`src/rtl/dm_store_buffer.sv`:
```
// ============================================================================
// Module      : dm_store_buffer
// Description : Posted-write store buffer in front of data memory. Converts
//               byte/half/word stores into lane-enabled word writes, queues
//               them FIFO-style, and flags loads that hit a pending word.
// Revision    : 1.0 - initial release
// ============================================================================
`default_nettype none

module dm_store_buffer #(
    parameter int         DEPTH  = 4,
    parameter int         PTR_W  = 2,
    parameter logic [1:0] TYPE_B = 2'b00,
    parameter logic [1:0] TYPE_H = 2'b01,
    parameter logic [1:0] TYPE_W = 2'b10
) (
    input  logic             Clk,
    input  logic             Reset,
    input  logic             St_Valid,
    output logic             St_Ready,
    input  logic [31:0]      St_Addr,
    input  logic [31:0]      St_Data,
    input  logic [1:0]       St_Type,
    input  logic [31:0]      St_PC,
    output logic             St_Err,
    input  logic             Ld_Valid,
    input  logic [31:0]      Ld_Addr,
    output logic             Ld_Stall,
    output logic             DM_WE,
    input  logic             DM_Ready,
    output logic [31:0]      DM_Addr,
    output logic [3:0]       DM_BE,
    output logic [31:0]      DM_Data,
    output logic [31:0]      DM_PC,
    output logic             Empty,
    output logic [PTR_W:0]   Count
);

    localparam logic [PTR_W:0] C_FULL = (PTR_W + 1)'(DEPTH);

    logic [29:0]      ent_addr [DEPTH];
    logic [3:0]       ent_be   [DEPTH];
    logic [31:0]      ent_data [DEPTH];
    logic [31:0]      ent_pc   [DEPTH];

    logic [PTR_W-1:0] wr_ptr;
    logic [PTR_W-1:0] rd_ptr;
    logic [PTR_W:0]   count;

    logic [3:0]       be_in;
    logic [31:0]      data_in;
    logic             misaligned;
    logic             accept;
    logic             push;
    logic             pop;
    logic             hit;
    logic [PTR_W-1:0] idx;
    logic [1:0]       ld_addr_unused;

    assign ld_addr_unused = Ld_Addr[1:0];

    // Unknown type encodings fall into the word path via the default arm.
    always_comb begin
        be_in      = 4'b1111;
        data_in    = St_Data;
        misaligned = 1'b0;
        case (St_Type)
            TYPE_B: begin
                be_in   = 4'b0001 << St_Addr[1:0];
                data_in = {4{St_Data[7:0]}};
            end
            TYPE_H: begin
                be_in      = St_Addr[1] ? 4'b1100 : 4'b0011;
                data_in    = {2{St_Data[15:0]}};
                misaligned = St_Addr[0];
            end
            default: begin
                be_in      = 4'b1111;
                data_in    = St_Data;
                misaligned = (St_Addr[1:0] != 2'b00);
            end
        endcase
    end

    assign St_Ready = (count != C_FULL);
    assign accept   = St_Valid && St_Ready;
    assign push     = accept && !misaligned;
    assign DM_WE    = (count != '0);
    assign pop      = DM_WE && DM_Ready;
    assign Empty    = (count == '0);
    assign Count    = count;

    assign DM_Addr  = {ent_addr[rd_ptr], 2'b00};
    assign DM_BE    = ent_be[rd_ptr];
    assign DM_Data  = ent_data[rd_ptr];
    assign DM_PC    = ent_pc[rd_ptr];

    always_ff @(posedge Clk or negedge Reset) begin
        if (!Reset) begin
            wr_ptr <= '0;
            rd_ptr <= '0;
            count  <= '0;
            St_Err <= 1'b0;
        end else begin
            if (push) wr_ptr <= wr_ptr + 1'b1;
            if (pop)  rd_ptr <= rd_ptr + 1'b1;
            case ({push, pop})
                2'b10:   count <= count + 1'b1;
                2'b01:   count <= count - 1'b1;
                default: count <= count;
            endcase
            St_Err <= accept && misaligned;
        end
    end

    // Entry payload needs no reset; validity comes only from rd_ptr/count.
    always_ff @(posedge Clk) begin
        if (push) begin
            ent_addr[wr_ptr] <= St_Addr[31:2];
            ent_be[wr_ptr]   <= be_in;
            ent_data[wr_ptr] <= data_in;
            ent_pc[wr_ptr]   <= St_PC;
        end
    end

    always_comb begin
        hit = 1'b0;
        idx = '0;
        for (int i = 0; i < DEPTH; i++) begin
            idx = rd_ptr + PTR_W'(i);
            if (((PTR_W + 1)'(i) < count) && (ent_addr[idx] == Ld_Addr[31:2]))
                hit = 1'b1;
        end
    end

    assign Ld_Stall = Ld_Valid && hit;

endmodule

`default_nettype wire
```
`config.mk`:
```
export PLATFORM = asap7
export DESIGN_NAME = dm_store_buffer
export DESIGN_NICKNAME = d
export VERILOG_FILES = /design/src/rtl/dm_store_buffer.sv
export SDC_FILE = /design/constraint.sdc
export NUM_CORES = 1
export LEC_CHECK = 0
export BUFFER_PORTS_ARGS = -buffer_cell BUFx2_ASAP7_75t_R
export CAP_MARGIN = 10
export CORE_MARGIN = 1.2
export CORE_UTILIZATION = 36
export CORNER = BC
export DETAILED_ROUTE_END_ITERATION = 8
export PLACE_DENSITY_LB_ADDON = 0.25
export REMOVE_ABC_BUFFERS = 1
export SKIP_LAST_GASP = 1
export SYNTH_ARGS = -nofsm -noshare
export SYNTH_HDL_FRONTEND = slang
export SYNTH_SLANG_ARGS = --single-unit
```
`constraint.sdc`:
```
# times in ps, capacitances in fF
create_clock -name Clk -period 420 [get_ports Clk]
set_input_delay 21 -clock Clk [delete_from_list [all_inputs] [get_ports Clk]]
set_output_delay 21 -clock Clk [all_outputs]
set_load 3 [all_outputs]
```
=== Yosys cells after proc, flatten, opt, wreduce, memory -nomap -nowiden ===
Memories as Yosys holds them, arrays and structs flattened.
Cells that the tools add are included.

* RAM bits: 392
* Flip-flop bits (word level): 8
* Memories: 4
* Input bits: 135

* Shift-type cells: 1
* Muxes and demuxes: 11
* Eq/ne operators: 8
* Reductions and logical operators: 15
* Order comparisons: 4
* $add $sub $neg: 6

{| class="wikitable"
|+ Memory list
! name !! depth !! bits a word !! read ports !! clocked after memory_dff !! write ports !! line !! text
|-
| ent_data || 4 || 32 || 1 || 0 || 1 || 43 || <nowiki>logic [31:0] ent_data [DEPTH];</nowiki>
|-
| ent_pc || 4 || 32 || 1 || 0 || 1 || 44 || <nowiki>logic [31:0] ent_pc [DEPTH];</nowiki>
|-
| ent_addr || 4 || 30 || 4 || 0 || 1 || 41 || <nowiki>logic [29:0] ent_addr [DEPTH];</nowiki>
|-
| ent_be || 4 || 4 || 1 || 0 || 1 || 42 || <nowiki>logic [3:0] ent_be [DEPTH];</nowiki>
|}

{| class="wikitable"
|+ Operators by type and width
! operator !! number
|-
| 30-bit equality test || 4
|-
| 32-bit one-hot mux with 2 select lines || 1
|-
| 1-bit logical AND || 9
|-
| 4-bit one-hot mux with 2 select lines || 1
|-
| 1-bit by 3-bit < comparator with 1-bit output (first input constant) || 2
|-
| 2-bit by 3-bit < comparator with 1-bit output (first input constant) || 2
|-
| 1-bit 2-to-1 mux || 6
|-
| 3-bit one-hot mux with 2 select lines || 1
|-
| 2-bit by 1-bit adder with 2-bit output (second input constant) || 2
|-
| 2-bit adder (second input constant) || 2
|-
| 2-bit by 1-bit equality test with 1-bit output (second input constant) || 2
|-
| 4-bit 2-to-1 mux || 1
|-
| 2-bit nonzero test || 2
|-
| 1-bit by 2-bit left shift with 4-bit output (first input constant) || 1
|-
| 3-bit by 1-bit adder with 3-bit output (second input constant) || 1
|-
| 3-bit logical NOT || 1
|-
| 3-bit != test (second input constant) || 1
|-
| 3-bit nonzero test || 1
|-
| 3-bit by 1-bit subtractor with 3-bit output (second input constant) || 1
|-
| 2-bit equality test (second input constant) || 1
|-
| 2-bit logical NOT || 1
|-
| 1-bit one-hot mux with 2 select lines || 1
|-
| 1-bit logical NOT || 1
|}

=== Depth between registers and ports, before layout ===
Gate-level depths: netlist (run 1).
An unclocked memory read counts as a cell.

* Word-level depth: 8
* Depth in mapped cells: 11
* Mapped depth without buffers: 8

=== Worst setup path after synthesis (run 1) ===
OpenSTA, ideal clock, no wires.

* Path type: flip-flop to output port
* Start: register rd_ptr[0]
* End: output Ld_Stall
* Setup slack: 136.8 ps
* Data required time: 399.0 ps
* Arrival: 262.2 ps
* Cell stages (with the launch flop): 12
* Cell sequence: DFFASRHQNx1 -> BUFx6f -> BUFx6f -> BUFx3 -> NAND2x1 -> OAI21x1 -> AO32x1 -> OR5x1 -> OR4x1 -> OR5x1 -> OA33x2 -> AOI21x1

* Word-level cells in the longest chain between the ends: 8
* Elaborated cells on any way between the ends: 17
* Classes of those cells: 3 x add/sub; 4 x eq/ne; 4 x mux; 5 x reduce/logical; 1 x memory

{| class="wikitable"
|+ RTL lines
! item !! line !! text
|-
| start, declared || 47 || <nowiki>logic [PTR_W-1:0] rd_ptr;</nowiki>
|-
| start signal, assigned || 106 || <nowiki>if (pop) rd_ptr <= rd_ptr + 1'b1;</nowiki>
|-
| 2-bit by 1-bit adder with 2-bit output / memory read 4 x 30 bit (equally long branches) || - ||
|-
| memory read 4 x 30 bit * || - ||
|-
| 30-bit equality test / 1-bit logical AND (equally long branches) || 131 || <nowiki>if (((PTR_W + 1)'(i) < count) && (ent_addr[idx] == Ld_Addr[31:2]))</nowiki>
|-
| 1-bit logical AND / 1-bit 2-to-1 mux (equally long branches) || 131 ||
|-
| 1-bit 2-to-1 mux (2 in series) || 131 ||
|-
| 1-bit 2-to-1 mux * || 131 ||
|-
| 1-bit logical AND * || 136 || <nowiki>assign Ld_Stall = Ld_Valid && hit;</nowiki>
|-
| end, declared || 28 || <nowiki>output logic Ld_Stall,</nowiki>
|}

Mark *: on every way between the ends. The rest lies on a longest branch, timed or not.

=== Worst setup path after layout (run 1) ===
* Start: register rd_ptr[1]
* End: output Ld_Stall

Same word-level chain as after synthesis.

==> results of run 1 <==
==> critical path, cell delays in order (launching register included) <==
cell and delay [ps]:
DFFASRHQNx1 46, BUFx6f 19, BUFx6f 19, OA211x2 50
OR3x1 21, AO22x1 22, OR4x1 27, OR5x1 31
OA33x2 28, AOI21x1 11, BUFx3 17
==> through the flow <==
stage               cells  hold WS (ps)  total power, W
global placement     3195         25.87        0.009925
finish               3728         3.763         0.01172
floorplan            2611         4.097        0.007886
detailed placement   3195         25.83        0.009976
global route         3728        0.6513         0.01206
CTS                  3685       0.08808         0.01142
==> power groups by stage <==
stage,clock [W],sequential [W],combinational [W]
floorplan,0,0.00342,0.00447
global placement,0,0.00332,0.00661
detailed placement,0,0.00333,0.00665
CTS,0.00120,0.00327,0.00695
global route,0.00124,0.00331,0.00751
finish,0.00119,0.00327,0.00726
==> synthesized netlist by cell type, drive strengths merged (3+ instances only) <==
cell | instances | area [um2]
OA21 | 160 | 16.33
OR3 | 16 | 1.400
AO32 | 13 | 1.516
AOI21 | 36 | 4.199
INV | 221 | 9.681
OA22 | 3 | 0.4374
OA33 | 3 | 0.4374
OR5 | 14 | 1.633
BUF | 225 | 17.01
OR2 | 58 | 5.074
AND3 | 109 | 9.535
AO222 | 6 | 1.050
OA211 | 102 | 11.90
NAND2 | 235 | 20.56
OAI22 | 21 | 3.062
DFFASRHQN | 8 | 3.033
AO221 | 19 | 2.770
XNOR2 | 69 | 11.07
OAI21 | 42 | 4.899
AND2 | 217 | 18.98
OR4 | 21 | 2.143
AO211 | 4 | 0.9331
NOR2 | 222 | 19.42
DFFHQN | 392 | 114.3
AO21 | 563 | 49.27
AO22 | 24 | 3.149
XOR2 | 11 | 1.764
AOI211 | 9 | 1.575
==> cell families after synthesis <==
family	after synthesis
AO/OA/AOI/OAI	1006
AND/OR/NAND/NOR	894
buffers and inverters	446
flip-flops	400
XOR/XNOR	80
other	2
==> registers in the layout (all words and copies together) (netlist names) <==
signal / cells
ent_be: 16
ent_data: 128
ent_pc: 128
Count: 3
St_Err: 1
wr_ptr: 2
rd_ptr: 2
ent_addr: 120
==> timing repair <==
item | CTS | global route
resized for setup | 15 | 48
setup buffers | 5 | 27
endpoints found under the hold margin | 405 | 1
hold buffers | 442 | 1
endpoints found under the setup margin | 1 | 2
gates cloned | 0 | 13
pin swaps | 1 | 18
==> how the worst max path moves through the flow <==
stage | endpoint | slack (ps) | start
after CTS | Ld_Stall | 0.4 | rd_ptr[0]
final | Ld_Stall | 8 | rd_ptr[1]
after global routing | Ld_Stall | -1 | rd_ptr[1]
after detailed placement | Ld_Stall | 64 | rd_ptr[1]
after global placement | Ld_Stall | 69 | rd_ptr[1]
after floorplan | Ld_Stall | -1521 | rd_ptr[0]
==> layout make-up <==
type | instances | share of cell area [%]
Clock buffer | 35 | 2.185
Timing Repair Buffer | 793 | 15.82
Sequential cell | 400 | 29.02
Inverter | 221 | 2.416
Tap cell | 281 | 2.027
Multi-Input combinational cell | 1980 | 48.04
Tie cell | 10 | 0.1082
Clock inverter | 8 | 0.3787
==> layer usage <==
| metal | share of wire, % | GRT usage, % | vias to the layer above |
|---|---|---|---|
| M3 | 48 | 21.85 | 1743 |
| M4 | 9.9 | 2.498 | 233 |
| M6 | 0 | 0 | 2 |
| M1 | - | - | 10720 |
| M2 | 39 | 24.59 | 15730 |
| M7 | 0.049 | 0.05131 | - |
| M5 | 3.0 | 2.027 | 2 |
==> summary.txt, run 1 <==
Outcome
  • Status: complete, no violations

Timing
  • Final worst clock skew: a little under 10 ps
  • Number of hold violations in the final report: 0
  • Post-route clock period utilization: 97.99%
  • Post-layout minimum cycle time: about 410 ps
  • Slew HR: about 37%
  • Top achievable clock speed: 2430 MHz
  • Setup violators final: 0
  • Aggregate negative setup slack: 0 ps
  • Final worst slack: approximately 8.4 ps
  • Max-slew violation total from the final report: 0
  • Slew at the pin closest to its max-slew limit: 201.1 ps

Floorplanning
  • Chip Width: 33.03 um
  • Row count: between 100 and 150
  • IO Count: ~240
  • Core area: 924.3 um2
  • Die area: 0.001091 mm2
  • Effective utilization at floorplan: about 37%
  • Die outline height: between 30 and 40 um

Logic synthesis
  • Count of warnings emitted by yosys: 1
  • Netlist Area Pre-Place: 337.7 um2
  • Syn Inst Count: roughly 2800
  • Count of state elements after synthesis: 400
  • Share of synthesized registers carrying an async set or reset: around 2%
  • Dominant register cell in the synthesized netlist: DFFHQNx1
  • Compound-cell area share of the yosys netlist: roughly 30%
  • Xor/xnor share of the synthesized area: roughly 3.8%
  • Fraction of the mapped netlist area in simple logic gates: roughly a quarter
  • Post-synthesis average cell area: about 0.12 um2
  • Largest family of logic cells by synthesized area: compound AO/OA/AOI/OAI gates
  • Adder-cell area share of the yosys netlist: 0%
  • Sequential-to-total area share from yosys stat: a little over a third
  • Number of unique standard cell types used by synthesis: 38

Power and ir drop
  • Clock power frac: between 10% and 20%
  • Psw: ~0.0046 W
  • Part of the power in registers: between 20% and 30%
  • Internal portion of total power: 0.007121 W
  • Power density relative to cell area: 28990 mW/mm2
  • LEAKAGE: between 200 and 300 nW
  • Portion of total power attributed to combinational logic: a little over 60%
  • Sw Share: 39.24%
  • Maximum VDD drop: 8.915 mV

CTS
  • Clock tree from TritonCTS: done
  • CTS clock-pin slew for the worst setup and hold paths: roughly 16 ps
  • CTS HTree Levels: 1
  • Clock buffer count from CTS: 24
  • Clock latency of the later-clocked register in the worst-skew pair: between 70 and 80 ps
  • Buffer levels on the longest clock path: 3
  • Root Buffer Master: BUFx8
  • Clock Sinks: 400

Final layout
  • Footprint of the multi-input gates: 194.2 um2
  • Post-layout utilization of the core: between 40% and 50%
  • Area Overhead vs Synth: 19.73%
  • Count of fill cells added during filler insertion: roughly 4700
  • Most frequent cells in the layout: 684 x BUFx2, 553 x AO21x1, 392 x DFFHQNx1
  • Final instance area: roughly 400 um2
  • Commonest non-fill, non-tap cell in the layout: BUFx2
  • Footprint of the flip-flops and latches: about 120 um2
  • Final layout net count: roughly 3600
  • Antenna diode count: 0
  • Share of cells above drive strength 1: between 40% and 50%

Placement
  • Total half-perimeter wirelength after legalization and detailed placement: between 6 and 7 mm
  • Worst slack at placement: 64.29 ps
  • Number of buffer cells added on primary ports: between 200 and 250
  • Area post-placement: approximately 350 um2
  • Gpl congestion: 0.6281

Routing
  • Amount of wire on M3 after detailed routing: between 4 and 5 mm
  • ANT nets after route: 0
  • Length of the first detailed-routing pass in iterations: 4
  • Initial detailed-routing violation count: about 570
  • Routed M4 length: around 1.0 mm
  • Vias/cell: approximately 7.6
  • Vias: around 28000
  • Post-Route WL: ~10 mm
  • Average routed wire per standard cell: ~2.7 um
  • Length of routed wiring on M2: 3.939 mm
  • Remaining routing DRC violations: 0

Critical path
  • Endpoint kind of the worst setup timing path: output port
  • Crit-path max FO: 45
  • Data arrival time at the worst-slack endpoint: between 300 and 400 ps
  • Critical R2R Capture: ent_pc[1][25]
  • Cells on worst reg2reg path: 9
  • Beginning of the worst register-to-register path: Count[1]
  • Critical path class: reg2out
  • Startpoint Class: register
  • Setup slack of the most critical reg-to-reg path: between 60 and 70 ps
  • Data required time of the worst path: 399 ps

Min path
  • Hold-critical path depth: 5
  • Hold Crit Endpoint: ent_addr[0][16]
  • Hold Crit Start: St_Addr[18]
  • Class of the tightest hold or removal check: in2reg

Global route
  • Largest net degree at the start of global routing: 130
  • First-pass GRT wire length: ~14 mm
  • Grt total ovfl: 0
  • Vias in the first global route: around 26000
  • Total Routing Usage GR: 10.53%

Flow run
  • Max-capacitance violation count: 0
Note: power is estimated with default switching activity, not from simulation.
==> run 2: changes to the inputs <==
--- a/config.mk
+++ b/config.mk
@@ -6,4 +6,5 @@
 export NUM_CORES = 1
 export LEC_CHECK = 0
+export ABC_CLOCK_PERIOD_IN_PS = 420
 export BUFFER_PORTS_ARGS = -buffer_cell BUFx2_ASAP7_75t_R
 export CAP_MARGIN = 10
@@ -11,4 +12,5 @@
 export CORE_UTILIZATION = 36
 export CORNER = BC
+export CTS_CLUSTER_SIZE = 14
 export DETAILED_ROUTE_END_ITERATION = 8
 export PLACE_DENSITY_LB_ADDON = 0.25
==> constraint.sdc (replaced) <==
# times in ps, capacitances in fF
create_clock -name Clk -period 420 [get_ports Clk]
set_input_delay 42 -clock Clk [delete_from_list [all_inputs] [get_ports Clk]]
set_output_delay 42 -clock Clk [all_outputs]
set_load 3 [all_outputs]
==> run 2 against run 1 <==
The flow now finishes with violations (setup timing). Via count is 4.5% lower. Critical endpoint unchanged. First-iteration DRC count down 9.7%. Worst setup slack got worse by 13 ps. Utilization decreased by 2.3 points. Sequential share of layout area rose by 1.6 points. Combinational power decreased by 4.5%. Clock-buffer cell count rose by 3. Sequential cell count stayed put. Sequential power hardly changed. Largest cell class unchanged. Non-clock buffer count decreased by 288. Critical path type unchanged.
==> summary.txt, run 2 (same netlist as run 1, synthesis figures left out) <==
Outcome
  • Status: complete, but fails checks
  • Failing checks: setup timing

Final layout
  • Final cell count without fillers: around 3400
  • Post-layout utilization of the core: around two fifths
  • Antenna diode count: 0
  • Commonest non-fill, non-tap cell in the layout: AO21x1
  • Count of fill cells added during filler insertion: roughly 4500
  • Area Overhead vs Synth: 13.52%
  • Most frequent cells in the layout: 555 x AO21x1, 415 x BUFx2, 392 x DFFHQNx1
  • Final instance area: about 380 um2
  • Share of cells above drive strength 1: 38.00%
  • Final layout net count: around 3300
  • Biggest registers after layout: ent_data x128, ent_pc x128, ent_addr x120

Critical path
  • Endpoint kind of the worst setup timing path: output port
  • Bufs and invs on worst path: 4
  • Capture point of the critical path: Ld_Stall
  • Cells along the critical path: BUFx3 > INVx5 > BUFx12f > AO21x1 > AO22x1 > AO221x1 > OR4x1 > OR5x1 > OA33x2 > AOI21x1 > BUFx3
  • Crit-path max FO: 24
  • Data arrival time at the worst-slack endpoint: around 380 ps
  • Critical R2R Capture: ent_pc[1][1]
  • Setup slack of the most critical reg-to-reg path: between 100 and 150 ps
  • Crit path max-delay family: compound AO/OA/AOI/OAI gates
  • Beginning of the worst register-to-register path: Count[1]
  • Startpoint Class: register
  • Cell with the biggest individual delay on the critical path: DFFASRHQNx1
  • Total stage count of the critical path: 11
  • Critical path class: reg2out
  • Critical Path Most Common Cell: BUFx3
  • Critical Path Max Stage Delay: between 40 and 50 ps
  • Data required time of the worst path: between 300 and 400 ps
  • Worst setup startpoint: rd_ptr[0]
  • Cells on worst reg2reg path: 8

Timing
  • Top achievable clock speed: between 2000 and 2500 MHz
  • Setup repair after global routing missed its margin: true
  • Post-layout minimum cycle time: between 400 and 500 ps
  • Number of hold violations in the final report: 0
  • Max-slew violation total from the final report: 0
  • Setup violators final: 1
  • Slew HR: 32.61%
  • Final worst clock skew: between 9 and 10 ps
  • Post-route clock period utilization: 101.2%
  • Final worst slack: -4.986 ps
  • Slew at the pin closest to its max-slew limit: 215.6 ps

CTS
  • Clock latency of the later-clocked register in the worst-skew pair: approximately 75 ps
  • Clock buffer count from CTS: 34
  • CTS clock-pin slew for the worst setup and hold paths: 11 ps
  • Root Buffer Master: BUFx8
  • Buffer levels on the longest clock path: 3
  • Clock tree from TritonCTS: done
  • CTS HTree Levels: 2
  • Clock Sinks: 400

Floorplanning
  • IO Count: ~240
  • Core area: ~900 um2
  • Effective utilization at floorplan: a little over a third
  • Die area: between 0.001 and 0.0015 mm2
  • Row count: 112
  • Chip Width: ~33 um
  • Die outline height: 33.03 um

Power and ir drop
  • Final Power: 0.01152 W
  • Power density relative to cell area: approximately 30000 mW/mm2
  • Maximum VDD drop: ~9 mV
  • LEAKAGE: around 240 nW

Placement
  • Cell count after placement: around 3200
  • Number of buffer cells added on primary ports: 238
  • Total half-perimeter wirelength after legalization and detailed placement: 6.855 mm
  • Gpl congestion: ~0.63
  • Area post-placement: 355.1 um2

Routing
  • Post-Route WL: approximately 9.8 mm
  • Average routed wire per standard cell: 2.853 um
  • ANT nets after route: 0
  • Length of the first detailed-routing pass in iterations: 4
  • Vias/cell: 7.891
  • Remaining routing DRC violations: 0
  • Initial detailed-routing violation count: about 510
  • Vias: around 27000

Global route
  • First-pass GRT wire length: 14.21 mm
  • Grt total ovfl: 0
  • Total Routing Usage GR: around a tenth
  • Vias in the first global route: around 24000
  • Largest net degree at the start of global routing: roughly 100

Flow run
  • Max-capacitance violation count: 0

Min path
  • Class of the tightest hold or removal check: in2reg
[run 2: cell types whose count changed in the layout (fill, tap and decap cells not counted), sizes merged]
cell	delta
BUF	-285
INV	-4
[run 2: how the worst min path moves through the flow]
stage	from	end	slack, ps	cells after the start
detailed placement	ent_be[1][0]	ent_be[1][0]	36	1
floorplan	Reset	Count[0]	25	0
finish	St_Data[3]	ent_data[1][3]	4	3
CTS	St_PC[15]	ent_pc[3][15]	0.1	4
global route	St_Data[1]	ent_data[1][1]	0.1	3
global placement	ent_be[1][0]	ent_be[1][0]	35	1
[run 2: power by group]
part	internal (W)	total (W)	leakage (nW)	switching (W)
clock network	0.000718	0.00131	11.2	0.000592
logic	0.00352	0.00693	169	0.00341
registers	0.00276	0.00328	60.7	0.000517
[run 2: what timing repair did]
item                                   CTS  global route
setup endpoints to repair               18             2
gates cloned                             4             2
setup buffers                           10             2
hold buffers                           170             4
pin swaps                                7             5
endpoints found under the hold margin  298             6
gates resized for setup                 40            11
[run 2: layer usage]
| metal | global-route usage, % | vias up | wire length, um | share of wire (%) |
|---|---|---|---|---|
| M1 | - | 10150 | - | - |
| M2 | 24.21 | 15100 | 3780 | 39 |
| M3 | 21.48 | 1664 | 4692 | 48 |
| M4 | 2.681 | 221 | 993 | 10 |
| M5 | 2.449 | 0 | 346 | 3.5 |
| M6 | 0 | 0 | 0 | 0 |
| M7 | 0 | - | 0 | 0 |
[run 2: through the flow]
step | TNS [ps] | hold slack, ps | setup slack (ps)
floorplan | -167488 | 25.10 | -1542
global placement | 0 | 35.03 | 36.18
detailed placement | 0 | 35.55 | 37.85
CTS | 0 | 0.1437 | 0.2117
global route | -9.970 | 0.1139 | -9.970
finish | -4.986 | 4.153 | -4.986
[run 2: area by class of cell]
type                    instances  area (um2)  share of cell area, %
well taps                     281       8.194                  2.138
flip-flops and latches        400       117.3                  30.61
inverters                     221       9.769                  2.549
repair buffers                505       41.84                  10.92
clock inverters                 4       1.239                 0.3233
multi-input cells            1980       194.0                  50.61
clock buffers                  38       10.47                  2.731
tie cells                      10      0.4374                 0.1141
[run 2: worst register-to-register path: stages, from the launching register on]
cell and delay, ps:
DFFASRHQNx1 58, NAND2x1 20, OR2x2 19, AND2x2 20, AND3x2 47, AND2x4 42
BUFx3 48, NOR2x1 37, AO21x1 19
==> run 3: changes to the inputs <==
- ABC_CLOCK_PERIOD_IN_PS: 420 -> 455
- clock period: 420 -> 455 ps (I/O delays scaled with it)
==> run 3 against run 2 <==
The flow still finishes with violations (setup timing). Highest routed layer is now M7. Hold slack worse by 1.2 ps. Cell area is 1.9% lower. Clock-buffer cell count is 1 lower. Wire length is 1.7% lower. Critical path depth stayed put. Combinational power is 9.8% lower. Register-to-register slack better by 19 ps. Final cell count is 2.1% lower.
==> summary.txt, run 3 (same netlist as run 1, synthesis figures left out) <==
Timing
  • Number of hold violations in the final report: 0
  • Top achievable clock speed: about 2200 MHz
  • Setup repair after global routing missed its margin: false
  • Final worst clock skew: 8.302 ps
  • Final hold slack: approximately 2.9 ps
  • Setup violators final: 1
  • Final worst slack: -0.3752 ps
  • Slew at the pin closest to its max-slew limit: between 300 and 400 ps
  • Post-layout minimum cycle time: ~460 ps
  • Slew HR: around 2.4%
  • Max-slew violation total from the final report: 0
  • Post-route clock period utilization: 100.1%

Critical path
  • Data required time of the worst path: 410 ps
  • Critical path class: reg2out
  • Worst setup startpoint: rd_ptr[1]
  • Cells on worst reg2reg path: 8
  • Data arrival time at the worst-slack endpoint: 410 ps
  • Capture point of the critical path: Ld_Stall
  • Setup slack of the most critical reg-to-reg path: between 100 and 150 ps
  • Crit-path max FO: 44
  • Endpoint kind of the worst setup timing path: output port
  • Beginning of the worst register-to-register path: Count[1]
  • Startpoint Class: register
  • Critical R2R Capture: ent_pc[1][29]

Floorplanning
  • Die area: about 0.0011 mm2
  • Chip Width: 33.03 um
  • Effective utilization at floorplan: a little over a third
  • Row count: 112
  • Die outline height: 33.03 um
  • IO Count: 243
  • Core area: roughly 920 um2

Final layout
  • Share of cells above drive strength 1: a little over a third
  • Most frequent cells in the layout: 560 x AO21x1, 392 x DFFHQNx1, 376 x BUFx2
  • Footprint of the multi-input gates: slightly below 200 um2
  • Commonest non-fill, non-tap cell in the layout: AO21x1
  • Final cell count without fillers: 3368
  • Footprint of the flip-flops and latches: ~120 um2
  • Area Overhead vs Synth: 11.36%
  • Antenna diode count: 0
  • Post-layout utilization of the core: 40.68%
  • Final layout net count: 3217
  • Count of fill cells added during filler insertion: around 4600
  • Biggest registers after layout: ent_data x128, ent_pc x128, ent_addr x120

Global route
  • GRT busiest layer: M2
  • Total Routing Usage GR: roughly 10%
  • Grt total ovfl: 0
  • Vias in the first global route: 23810
  • M3 Use GR: between 20% and 30%
  • Largest net degree at the start of global routing: 129
  • M4 layer usage reported by global route: about 2.6%
  • Grt M2 use: between 20% and 30%
  • First-pass GRT wire length: ~14 mm

Routing
  • Post-Route WL: a little under 10 mm
  • Length of the first detailed-routing pass in iterations: 5
  • Vias/cell: 7.881
  • Remaining routing DRC violations: 0
  • ANT nets after route: 0
  • Vias: approximately 27000
  • Average routed wire per standard cell: 2.863 um
  • Initial detailed-routing violation count: about 530

Placement
  • Gpl congestion: ~0.64
  • Number of buffer cells added on primary ports: between 200 and 250
  • Total half-perimeter wirelength after legalization and detailed placement: between 6 and 7 mm
  • Cell count after placement: roughly 3200
  • Worst slack at placement: around 63 ps

Min path
  • Class of the tightest hold or removal check: in2reg
  • Hold-critical path depth: 3

Flow run
  • Max-capacitance violation count: 0

Power and ir drop
  • LEAKAGE: 234.8 nW
  • Sw Share: between 30% and 40%
  • Maximum VDD drop: between 7 and 8 mV
  • Part of the power in registers: 28.9%
  • Psw: a little over 0.004 W
  • Internal portion of total power: about 0.0064 W
  • Portion of total power attributed to combinational logic: around three fifths
  • Power density relative to cell area: ~28000 mW/mm2
  • Clock power frac: 11.4%

Outcome
  • Status: complete, but fails checks
  • Failing checks: setup timing

CTS
  • CTS HTree Levels: 2
  • Buffer levels on the longest clock path: 3
  • Clock latency of the later-clocked register in the worst-skew pair: about 74 ps
  • Clock tree from TritonCTS: done
  • CTS clock-pin slew for the worst setup and hold paths: around 12 ps
  • Root Buffer Master: BUFx8
  • Clock buffer count from CTS: 34
  • Clock Sinks: 400
run 3: cell count changes in the layout (fill, tap and decap cells not counted), moves of 2 or more:
cell | before | now
AO21x1 | 555 | 560
BUFx2 | 415 | 376
BUFx12f | 8 | 3
BUFx6f | 28 | 26
BUFx3 | 45 | 31
BUFx4f | 10 | 1
AO21x2 | 8 | 3
run 3: routing by layer:
metal | vias to the layer above | routed length, um
M1 | 10010 | -
M2 | 14520 | 3810
M3 | 1732 | 4494
M4 | 266 | 952
M5 | 6 | 377
M6 | 2 | 5
M7 | - | 4
run 3: metrics by stage:
step	TNS, ps	power, W	cell area [um2]
2_1_floorplan	-152294	0.007412	321.0
3_3_place_gp	0	0.009145	353.5
3_5_place_dp	0	0.009195	353.5
4_1_cts	0	0.01044	375.3
5_1_grt	0	0.01080	376.0
6_report	-0.3752	0.01048	376.0
run 3: cell type report:
cell class | instances | area share, %
Multi-Input combinational cell | 1980 | 51.59
Sequential cell | 400 | 31.21
Timing Repair Buffer | 435 | 9.228
Clock buffer | 37 | 2.765
Inverter | 221 | 2.590
Tap cell | 281 | 2.179
Clock inverter | 4 | 0.3296
Tie cell | 10 | 0.1163
run 3: worst min-delay path by stage:
stage          slack, ps          from              end
3_3_place_gp          35  ent_be[1][0]     ent_be[1][0]
2_1_floorplan         29         Reset         Count[0]
4_1_cts            0.005   St_Addr[27]  ent_addr[2][25]
5_1_grt             0.02   St_Addr[24]  ent_addr[3][22]
6_report               3   St_Addr[31]  ent_addr[1][29]
3_5_place_dp          35  ent_be[1][0]     ent_be[1][0]
run 3: what timing repair did:
action | in CTS | in global routing
resized for setup | 2 | 13
setup buffers | 3 | 0
hold endpoints to repair | 287 | 2
gates cloned | 0 | 1
pin swaps | 0 | 1
hold buffers | 133 | 2
setup endpoints to repair | 1 | 1
run 3: worst max-delay path, stage by stage, from the launching register on:
cell	delay [ps]
DFFASRHQNx1	42
BUFx6f	17
BUFx3	16
BUFx6f	18
OA211x2	52
OR3x1	21
AO22x1	22
OR4x1	27
OR5x1	35
OA33x2	28
AOI21x1	11
BUFx2	19
run 3: power by group through the flow:
stage / Sequential (W) / Combinational, W / Clock [W]
floorplan: 0.00317 / 0.00424 / 0
global placement: 0.00306 / 0.00608 / 0
detailed placement: 0.00308 / 0.00612 / 0
CTS: 0.00303 / 0.00620 / 0.00121
global route: 0.00306 / 0.00648 / 0.00125
finish: 0.00303 / 0.00625 / 0.00120
